### src/rtl/vga_sync_decoder.sv
// Recovers pixel coordinates from a VGA hsync/vsync/video_on stream in the pixel clock domain.
// Measures line period and lines per frame, and declares lock after two consistent frames.
module vga_sync_decoder #(
  parameter int unsigned W = 10
) (
  input  logic         clock,
  input  logic         reset,
  input  logic         hsync,
  input  logic         vsync,
  input  logic         video_on,
  output logic         pixel_valid,
  output logic [W-1:0] pixelX,
  output logic [W-1:0] pixelY,
  output logic         frame_start,
  output logic         locked,
  output logic         timing_error,
  output logic [W-1:0] line_period,
  output logic [W-1:0] frame_lines
);

  typedef enum logic [1:0] {SEARCH, MEASURE, VERIFY, LOCKED} state_t;

  localparam logic [W-1:0] MAX = '1;
  localparam logic [W-1:0] ONE = W'(1);

  state_t       state_q, state_d;
  logic         h_q, v_q, a_q;
  logic [W-1:0] hcount_q, hcount_d, vcount_q, vcount_d;
  logic [W-1:0] pixel_x_q, pixel_x_d, pixel_y_q, pixel_y_d;
  logic [W-1:0] line_ref_q, line_ref_d;
  logic         ref_valid_q, ref_valid_d;
  logic [W-1:0] line_period_q, line_period_d, frame_lines_q, frame_lines_d;
  logic         pixel_valid_q, frame_start_q, locked_q, timing_error_q;
  logic         locked_d, timing_error_d;
  logic         hfall, vfall, afall, arise, err;

  always_comb begin
    hfall = h_q & ~hsync;
    vfall = v_q & ~vsync;
    afall = a_q & ~video_on;
    arise = ~a_q & video_on;

    if (hfall)                hcount_d = ONE;
    else if (hcount_q != MAX) hcount_d = hcount_q + ONE;
    else                      hcount_d = hcount_q;

    // A line starting on the same edge as vsync falls belongs to the new frame.
    vcount_d = vcount_q;
    if (vfall)                          vcount_d = hfall ? ONE : '0;
    else if (hfall && vcount_q != MAX)  vcount_d = vcount_q + ONE;

    pixel_x_d = pixel_x_q;
    if (arise)                               pixel_x_d = '0;
    else if (video_on && pixel_x_q != MAX)   pixel_x_d = pixel_x_q + ONE;

    pixel_y_d = pixel_y_q;
    if (vfall)                               pixel_y_d = '0;
    else if (afall && pixel_y_q != MAX)      pixel_y_d = pixel_y_q + ONE;

    state_d       = state_q;
    line_ref_d    = line_ref_q;
    ref_valid_d   = ref_valid_q;
    line_period_d = line_period_q;
    frame_lines_d = frame_lines_q;
    err           = 1'b0;

    case (state_q)
      SEARCH: begin
        if (vfall) begin
          state_d     = MEASURE;
          ref_valid_d = 1'b0;
        end
      end
      MEASURE: begin
        if (hfall) begin
          if (!ref_valid_q) begin
            line_ref_d  = hcount_q;
            ref_valid_d = 1'b1;
          end else if (hcount_q != line_ref_q) begin
            err = 1'b1;
          end
        end
        if (vfall) begin
          frame_lines_d = vcount_q;
          line_period_d = line_ref_d;
          state_d       = VERIFY;
        end
      end
      default: begin
        if (hfall && hcount_q != line_period_q) err = 1'b1;
        if (vfall) begin
          if (vcount_q == frame_lines_q) state_d = LOCKED;
          else                           err = 1'b1;
        end
      end
    endcase

    if (state_q != SEARCH && (hcount_q == MAX || vcount_q == MAX)) err = 1'b1;

    // Measured values only advance on a clean MEASURE->VERIFY hand-off.
    if (err) begin
      state_d       = SEARCH;
      line_period_d = line_period_q;
      frame_lines_d = frame_lines_q;
    end

    timing_error_d = err;
    locked_d       = (state_d == LOCKED);
  end

  always_ff @(posedge clock) begin
    if (reset) begin
      state_q        <= SEARCH;
      h_q            <= 1'b1;
      v_q            <= 1'b1;
      a_q            <= 1'b0;
      hcount_q       <= '0;
      vcount_q       <= '0;
      pixel_x_q      <= '0;
      pixel_y_q      <= '0;
      line_ref_q     <= '0;
      ref_valid_q    <= 1'b0;
      line_period_q  <= '0;
      frame_lines_q  <= '0;
      pixel_valid_q  <= 1'b0;
      frame_start_q  <= 1'b0;
      locked_q       <= 1'b0;
      timing_error_q <= 1'b0;
    end else begin
      state_q        <= state_d;
      h_q            <= hsync;
      v_q            <= vsync;
      a_q            <= video_on;
      hcount_q       <= hcount_d;
      vcount_q       <= vcount_d;
      pixel_x_q      <= pixel_x_d;
      pixel_y_q      <= pixel_y_d;
      line_ref_q     <= line_ref_d;
      ref_valid_q    <= ref_valid_d;
      line_period_q  <= line_period_d;
      frame_lines_q  <= frame_lines_d;
      pixel_valid_q  <= video_on;
      frame_start_q  <= vfall;
      locked_q       <= locked_d;
      timing_error_q <= timing_error_d;
    end
  end

  assign pixel_valid  = pixel_valid_q;
  assign pixelX       = pixel_x_q;
  assign pixelY       = pixel_y_q;
  assign frame_start  = frame_start_q;
  assign locked       = locked_q;
  assign timing_error = timing_error_q;
  assign line_period  = line_period_q;
  assign frame_lines  = frame_lines_q;

endmodule
### config.mk
export PLATFORM = ihp-sg13g2
export DESIGN_NAME = vga_sync_decoder
export DESIGN_NICKNAME = d
export VERILOG_FILES = /design/src/rtl/vga_sync_decoder.sv
export SDC_FILE = /design/constraint.sdc
export NUM_CORES = 1
export LEC_CHECK = 0
export BUFFER_PORTS_ARGS = -buffer_cell sg13g2_buf_2
export CORE_MARGIN = 20
export CORE_UTILIZATION = 59
export DETAILED_ROUTE_END_ITERATION = 10
export PLACE_DENSITY = 0.82
export REMOVE_ABC_BUFFERS = 1
export SLEW_MARGIN = 0
export SYNTH_ARGS = -nofsm -noshare
export SYNTH_HDL_FRONTEND = slang
export SYNTH_SLANG_ARGS = --single-unit
### constraint.sdc
create_clock -name clock -period 1.74 [get_ports clock]
set_input_delay 0.348 -clock clock [delete_from_list [all_inputs] [get_ports clock]]
set_output_delay 0.348 -clock clock [all_outputs]
set_load 0.1 [all_outputs]
## Yosys cells after proc, flatten, opt, wreduce, memory -nomap -nowiden

Index checks and enable logic that the tools add are counted.

- Bits in registers: 79
- Bits of input ports: 5
- Word-level logic and storage cells: 82

- Add/sub/neg operators: 4
- Eq/ne operators: 13
- Mux-type cells: 24
- Bitwise operators: 9
- Reductions and logical operators: 16

Operator list:

| cell | count |
|---|---|
| $add A10 B1 Y10 const B | 4 |
| $mux W10 | 4 |
| $ne A10 B10 Y1 const B | 4 |
| $eq A10 B10 Y1 const B | 2 |
| $ne A10 B10 Y1 | 2 |
| $mux W1 | 12 |
| $eq A10 B10 Y1 | 1 |
| $mux W2 | 5 |
| $reduce_bool A2 Y1 | 4 |
| $reduce_and A3 Y1 | 2 |
| $reduce_or A2 Y1 | 3 |
| $logic_and A1 B1 Y1 | 5 |
| $not A1 Y1 | 5 |
| $and A1 B1 Y1 | 4 |
| $ne A2 B2 Y1 const B | 2 |
| $pmux W1 S2 | 2 |
| $pmux W2 S2 | 1 |
| $eq A2 B1 Y1 const B | 1 |
| $eq A2 B2 Y1 const B | 1 |
| $logic_not A2 Y1 | 1 |
| $logic_or A1 B1 Y1 | 1 |

## Logic depth before layout (Yosys ltp)

Gate-level depths: netlist (run 1).

- Word-level depth: 10
- Mapped depth: 9
- Mapped depth without buffers: 6

## Worst setup path before layout (run 1)

No wires, ideal clock.

- Path kind: register -> register
- From: register line_period_q[8] (netlist: line_period[8])
- To: register frame_lines_q[5] (netlist: frame_lines[5])
- Data arrival time: 1,474 ps
- Slack: 133 ps
- Stages on the path, launching flop included: 9
- Path buffers: 2
- Path through: dfrbpq_1 xor2_1 nor4_2 nand4_1 a221oi_1 buf_8 buf_16 nand2b_1 a21oi_2

- Cells in the longest elaborated chain, start to end: 9

RTL lines:

| what | line | RTL |
|---|---|---|
| from (decl) | 32 | `logic [W-1:0] line_period_q, line_period_d, frame_lines_q, frame_lines_d;` |
| from (signal assigned) | 140 | `line_period_q <= line_period_d;` |
| $ne A10 B10 Y1 (*) | 90 | `if (hfall && hcount_q != line_period_q) err = 1'b1;` |
| $logic_and A1 B1 Y1 (*) | 90 |  |
| $mux W1 (*) | 90 |  |
| $mux W1 | 92 | `if (vcount_q == frame_lines_q) state_d = LOCKED;` |
| $mux W1 (*) | 91 | `if (vfall) begin` |
| $pmux W1 S2 (*) | 67 | `case (state_q)` |
| $mux W1 (*) | 98 | `if (state_q != SEARCH && (hcount_q == MAX \|\| vcount_q == MAX)) err = 1'b1;` |
| $not A1 Y1 (no source line) (*) | - |  |
| $reduce_and A3 Y1 (no source line) (*) | - |  |
| to (signal assigned) | 141 | `frame_lines_q <= frame_lines_d;` |
| to (decl) | 32 |  |

Mark *: on every way between the ends. The rest lies on a longest branch, timed or not.
A chain may end at the register's enable or synchronous reset.

## Worst setup path after layout (run 1)

- From: register hcount_q[6]
- To: register frame_lines_q[6] (netlist: frame_lines[6])

- Cells in the longest elaborated chain, start to end: 9
- Elaborated cells on any way between the ends: 16
- Classes of those cells: eq/ne (3); mux (8); bitwise (1); reduce/logical (4)

RTL lines:

| what | line | RTL |
|---|---|---|
| from (decl) | 28 | `logic [W-1:0] hcount_q, hcount_d, vcount_q, vcount_d;` |
| from (signal assigned) | 134 | `hcount_q <= hcount_d;` |
| $ne A10 B10 Y1 | 90 |  |
| $logic_and A1 B1 Y1 | 90 |  |
| $mux W1 | 90 |  |
| $mux W1 | 92 |  |
| $mux W1 | 91 |  |
| $pmux W1 S2 | 67 |  |
| $mux W1 (*) | 98 |  |
| $not A1 Y1 (no source line) (*) | - |  |
| $reduce_and A3 Y1 (no source line) (*) | - |  |

Marked as above.

==> results of run 1 <==
-- repair_timing --
action	CTS	global route
resized for setup	0	1
setup buffers	0	1
endpoints found under the setup margin	0	5
hold buffers	0	0
-- metal layers --
layer   up-vias  track usage  wire, µm  part of all wire
Metal5        -            0        34            0.0027
Metal4        7            0       347             0.028
Metal3       65        0.108      5180              0.42
Metal2     1282        0.186      6820              0.55
Metal1     1713            -         -                 -
-- critical path, cell delays in order (launching register included) --
cell,delay (ps)
sg13g2_dfrbpq_1,280
sg13g2_xor2_1,150
sg13g2_nor4_2,150
sg13g2_nand4_1,210
sg13g2_a221oi_1,230
sg13g2_buf_2,160
sg13g2_buf_1,180
sg13g2_nand2b_1,120
sg13g2_a21oi_2,60
-- layout by cell type, fill, tap and decap left out, drive strengths merged, types with 7 or more instances in the layout --
cell type / count
a21oi: 42
and2: 12
and3: 7
buf: 92
dfrbpq: 79
inv: 10
mux2: 10
nand2: 59
nand2b: 22
nand3: 12
nand4: 13
nor2: 44
nor3: 13
nor4: 8
tiehi: 79
xnor2: 13
xor2: 46
-- per-stage QoR --
step / worst slack (ps) / utilization / std cells / total power [mW] / area (µm²)
final: 87.8 / 0.685 / 580 / 3.83 / 8980
after global routing: 0.311 / 0.685 / 580 / 3.95 / 8980
after global placement: 220 / 0.654 / 561 / 2.70 / 8580
after CTS: 92.8 / 0.684 / 579 / 3.86 / 8970
after floorplan: -1220 / - / 487 / 2.65 / 7950
after detailed placement: 108 / 0.654 / 561 / 2.70 / 8580
-- sequential cells by signal, indices dropped and copies added (netlist names) --
register and count:
line_period 10, state_q 2, timing_error 1, pixelY 10
frame_lines 10, locked 1, hcount_q 10, pixel_valid 1
v_q 1, pixelX 10, vcount_q 10, line_ref_q 10
frame_start 1, h_q 1, ref_valid_q 1
-- path summary, 6_finish.rpt --
check | from | end | slack [ps]
worst max-delay path | hcount_q[6]$_SDFFE_PP0P_ | frame_lines[6]$_SDFFE_PP0P_ | 90
worst min-delay path | reset | pixel_valid$_SDFF_PP0_ | 190
worst max register to register | hcount_q[6]$_SDFFE_PP0P_ | frame_lines[6]$_SDFFE_PP0P_ | 90
worst min register to register | v_q$_SDFF_PP1_ | frame_start$_SDFF_PP0_ | 280
-- final cells by class --
type,instances,area (µm²)
flip-flops and latches,79,3870
clock inverters,1,5.44
tie cells,79,573
multi-input cells,320,3460
inverters,9,49.0
fillers,636,4140
clock buffers,17,392
repair buffers,75,637
-- power groups by stage --
| stage | logic, mW | registers, mW | clock network, mW |
|---|---|---|---|
| final | 0.190 | 2.49 | 1.15 |
| after global placement | 0.181 | 2.52 | 0 |
| after CTS | 0.186 | 2.49 | 1.18 |
| after global routing | 0.207 | 2.49 | 1.24 |
| after floorplan | 0.110 | 2.54 | 0 |
| after detailed placement | 0.185 | 2.52 | 0 |
-- cells by family after synthesis --
kind of cell | after synthesis | share of synthesized area
other | 1 | 0.000912
flip-flops | 79 | 0.486
AND/OR/NAND/NOR | 201 | 0.231
multiplexers | 10 | 0.0230
AO/OA/AOI/OAI | 50 | 0.0730
XOR/XNOR | 59 | 0.108
buffers and inverters | 39 | 0.0784
==> metrics.md, run 1 <==
| Metric | Value |
|---|---|
| Result of the run | `finished, violations left` |
| Violations in the final reports | `fanout limit` |
| Sequential power share | `0.651` |
| Type of the most critical hold path | `in -> reg` |
| Unrepaired setup endpoints after global routing | `no` |
| Endpoints failing hold | `0` |
| I/O Buffers | `48` |
| TritonCTS buffer count | `17` |
| Max-fanout violation count | `1` |
| Height of the die | `156 µm` |
| Final worst-path cycle share | `0.950` |
| Critical path arrival | `1860 ps` |
| Max_cap viols | `0` |
| Post-DR vias/cell | `5.29` |
| Crit Path Category | `reg -> reg` |
| Clock latency on the worst-skew pair | `340 ps` |
| Number of I/O pins | `49` |
| Initial core utilization | `0.607` |
| Number of design rule violations left after detail routing | `0` |
| Worst clock skew | `7.36 ps` |
| Mapped cell area | `7960 µm²` |
| Level count of the clock H-tree | `4` |
| Hold Path Cell Cnt | `2` |
| N_taps | `0` |
| Cells taking the most area after synthesis | `sg13g2_dfrbpq_1, sg13g2_xor2_1, sg13g2_nor2_1, sg13g2_a21oi_2, sg13g2_nand2_1` |
| R2r worst-path depth | `8` |
| Root buffer selected by CTS | `sg13g2_buf_4` |
| Buffer depth of the longest clock path | `2` |
| Slew Limit Fails | `0` |
| Kind of capture point of the worst setup path | `flip-flop` |
| Commonest cells post-synth | `sg13g2_dfrbpq_1, sg13g2_xor2_1, sg13g2_nor2_1` |
| Global-route wire length before repair | `19.5 mm` |
| Largest area contributor in the synthesized netlist | `sg13g2_dfrbpq_1` |
| Final wirelength | `12.4 mm` |
| HPWL reported at the end of detailed placement | `9.65 mm` |
| Power per Cell Area | `427 nW/µm²` |
| Most frequently used cell type in the post-synthesis netlist | `sg13g2_dfrbpq_1` |
| Sum of overflow across all layers after global routing | `0` |
| Final net count | `586` |
| Area of the die | `24400 µm²` |
| Routed wire length per instance | `21.4 µm` |
| Number of routed nets with antenna violations | `0` |
| Area added between synthesis and finish | `12.9%` |
| Largest driver fanout on the critical path | `8` |
| 1st-pass router iterations | `4` |
| Sw Share | `0.157` |
| Count of unique library cells instantiated by Yosys | `34` |
| ANT cells | `0` |
| Mean instance size in the synthesized netlist | `18.1 µm²` |
| Sink Count | `79` |
| Critical Path Source Type | `flip-flop` |
| VDD IR-drop max | `9.07 mV` |
| Portion of synthesized cell area occupied by the leading cell type | `0.486` |
| Layout cell share with drive strength beyond 1 | `0.198` |
| Overall global routing resource usage | `0.0712` |
| Placement row count | `30` |
| Reg clk slew, reported paths | `30 ps` |
| Actual slew at the worst max-slew pin | `273 ps` |
| Endpoint required time on the critical path | `1950 ps` |
| Violation count after the first detailed-routing iteration | `111` |
| Antenna violations before repair | `0` |
| Leakage Power | `304 nW` |
| Number of warnings issued by yosys | `1` |
| Core ar. | `13100 µm²` |
| Sequential area share after synthesis | `0.486` |
| Largest net degree at the start of global routing | `17` |
| Fin crit period | `1650 ps` |
| Normalized max-slew margin | `0.891` |
| Upper clock frequency limit | `605 MHz` |
| Logic pwr share | `0.049` |
| Most frequently used flop master after synthesis | `sg13g2_dfrbpq_1` |
| Setup tns final | `0 ps` |
| Pint | `3.23 mW` |
| Final-report setup violation count | `0` |
| TritonCTS clock tree | `built` |
| Vias post-DR | `3067` |
| Routability Congestion | `0.519` |
| Relative contribution of the clock network to total power | `0.300` |
| Psw | `600 µW` |
| Number of global-route vias before repair | `3137` |
| Final-layout worst hold slack | `192 ps` |
| Die X-Extent | `156 µm` |
| Synthesized flop and latch total | `79` |
| Gate count of the mapped netlist | `439` |
(Power assumes the default switching activity.)
==> inputs of run 2 (changes only) <==
Settings changed: CORE_ASPECT_RATIO set to 1.1.
==> metrics.md, run 2 (same netlist as run 1, synthesis figures left out) <==
| Metric | Value |
|---|---|
| Result of the run | `finished, violations left` |
| Violations in the final reports | `fanout limit` |
| Routed wire length per instance | `21.3 µm (about the same)` |
| Logic pwr share | `0.050 (about the same)` |
| I/O Buffers | `48 (unchanged)` |
| Normalized max-slew margin | `0.892 (+0.000997)` |
| Crit Path Category | `reg -> reg` |
| Worst hold path startpoint | `hsync` |
| Unrepaired setup endpoints after global routing | `no` |
| Endpoint required time on the critical path | `1950 ps (about the same)` |
| Violation count after the first detailed-routing iteration | `119 (+7.2%)` |
| Number of I/O pins | `49 (unchanged)` |
| Layout cell share with drive strength beyond 1 | `0.198 (-0.000341)` |
| Sequential power share | `0.652 (about the same)` |
| Endpoints failing hold | `0 (unchanged)` |
| N_taps | `0 (unchanged)` |
| Source of the critical timing path | `hcount_q[3]$_SDFFE_PP0P_` |
| Final design area excluding fillers | `9000 µm² (+0.24%)` |
| Max-fanout violation count | `1 (unchanged)` |
| Vias post-DR | `3170 (+3.4%)` |
| Final wirelength | `12.4 mm (+0.11%)` |
| Final Util | `0.696 (+0.0113)` |
| Max_cap viols | `0 (unchanged)` |
| Area added between synthesis and finish | `13.2%` |
| Height of the die | `162 µm (+3.6%)` |
| Hold Path Cell Cnt | `2 (unchanged)` |
| Critical Path Source Type | `flip-flop` |
| Overall global routing resource usage | `0.0731 (+0.00190)` |
| Worst reg2reg path startpoint | `hcount_q[3]$_SDFFE_PP0P_` |
| Level count of the clock H-tree | `4 (unchanged)` |
| Sink Count | `79 (unchanged)` |
| Number of placed cells counting well taps | `562 (+0.18%)` |
| Reg clk slew, reported paths | `30 ps (about the same)` |
| Buffer depth of the longest clock path | `2 (unchanged)` |
| Pint | `3.23 mW (about the same)` |
| R2r worst-path depth | `8 (unchanged)` |
| Final-report setup violation count | `0 (unchanged)` |
| Sw Share | `0.155 (-0.00128)` |
| Power per Cell Area | `425 nW/µm² (-0.34%)` |
| 1st-pass router iterations | `4 (unchanged)` |
| Register cell area after layout | `3870 µm² (unchanged)` |
| Routability Congestion | `0.520 (+0.19%)` |
| Die X-Extent | `151 µm (-3.5%)` |
| Leakage Power | `293 nW (-3.7%)` |
| Sum of overflow across all layers after global routing | `0 (unchanged)` |
| TritonCTS clock tree | `built` |
| Initial core utilization | `0.615 (+0.00851)` |
| Root buffer selected by CTS | `sg13g2_buf_4` |
| Actual slew at the worst max-slew pin | `271 ps (-2.50 ps)` |
| Global-route wire length before repair | `20.0 mm (+2.5%)` |
| Kind of capture point of the worst setup path | `flip-flop` |
| Most frequent cells in the layout | `sg13g2_dfrbpq_1, sg13g2_tiehi, sg13g2_buf_2, sg13g2_xor2_1, sg13g2_nor2_1` |
| TritonCTS buffer count | `17 (unchanged)` |
| Area of the die | `24400 µm² (about the same)` |
| ANT cells | `0 (unchanged)` |
| Number of routed nets with antenna violations | `0 (unchanged)` |
| Final-layout worst hold slack | `212 ps (+19.9 ps)` |
| Largest net degree at the start of global routing | `17 (unchanged)` |
| Fin crit period | `1610 ps (-41.5 ps)` |
| Count of fill cells added during filler insertion | `608 (-4.4%)` |
| Critical path arrival | `1820 ps (-40 ps)` |
| Worst clock skew | `2.99 ps (-4.37 ps)` |
| Largest driver fanout on the critical path | `8 (unchanged)` |
| Upper clock frequency limit | `621 MHz (+2.6%)` |
| Psw | `595 µW (-0.92%)` |
| Post-layout instance count excluding filler cells | `581 (+0.17%)` |
| Placement-stage cell area | `8600 µm² (+0.25%)` |
| Post-DR vias/cell | `5.46 (+3.2%)` |
| Worst-case setup margin in the final layout | `129 ps (+41.5 ps)` |
| Pre-CTS setup slack | `93.9 ps (-14.3 ps)` |
| Setup tns final | `0 ps (unchanged)` |
| Post-route total power | `3.83 mW (-0.10%)` |
| Final worst-path cycle share | `0.926 (-0.0239)` |
| Type of the most critical hold path | `in -> reg` |
| Core ar. | `12900 µm² (-1.4%)` |
| Combined area of the multi-input logic cells | `3460 µm² (unchanged)` |
| Number of design rule violations left after detail routing | `0 (unchanged)` |
| Slew Limit Fails | `0 (unchanged)` |
| HPWL reported at the end of detailed placement | `9.54 mm (-1.2%)` |
| Relative contribution of the clock network to total power | `0.298 (-0.002)` |
| Antenna violations before repair | `0 (unchanged)` |
| Clock latency on the worst-skew pair | `330 ps (about the same)` |
| Final net count | `587 (+0.17%)` |
| Placement row count | `31 (+3.3%)` |
| Number of global-route vias before repair | `3203 (+2.1%)` |
| VDD IR-drop max | `7.32 mV (-19%)` |
## run 2: cell count changes in the layout (fill, tap and decap cells not counted)
| cell | previous run | this run |
|---|---|---|
| sg13g2_buf_1 | 24 | 25 |
| sg13g2_buf_2 | 51 | 50 |
| sg13g2_buf_8 | 16 | 17 |
## run 2: repair_timing
item	in CTS	in global routing
setup buffers	0	1
endpoints found under the setup margin	0	4
hold buffers	0	0
resized for setup	0	1
## run 2: area by class of cell
type                    count  area share
repair buffers             76      0.0731
inverters                   9     0.00544
multi-input cells         320       0.384
clock inverters             1    0.000604
flip-flops and latches     79       0.430
tie cells                  79      0.0637
clock buffers              17      0.0435
## run 2: power groups by stage
stage	registers, mW	clock network (mW)	logic, mW
global route	2.49	1.25	0.208
floorplan	2.54	0	0.110
detailed placement	2.52	0	0.185
global placement	2.52	0	0.182
finish	2.50	1.14	0.191
CTS	2.49	1.18	0.186
## run 2: critical path, cell delays in order (launching register included)
cell and delay (ps):
sg13g2_dfrbpq_1 270, sg13g2_xor2_1 120, sg13g2_nor4_2 150, sg13g2_nand4_1 210, sg13g2_a221oi_1 260, sg13g2_buf_8 140, sg13g2_buf_1 170, sg13g2_nand2b_1 120
sg13g2_a21oi_2 50
## run 2: worst paths after layout
kind / end / slack, ps
worst max-delay path: line_period[6]$_SDFFE_PP0P_ / 130
worst min-delay path: h_q$_SDFF_PP1_ / 210
worst max register to register: line_period[6]$_SDFFE_PP0P_ / 130
worst min register to register: frame_start$_SDFF_PP0_ / 280
## run 2: layer usage
metal	GRT usage	wire length (µm)	up-vias
Metal1	-	-	1719
Metal2	0.188	6720	1368
Metal3	0.111	5160	81
Metal4	0.00112	491	2
Metal5	0	27	-
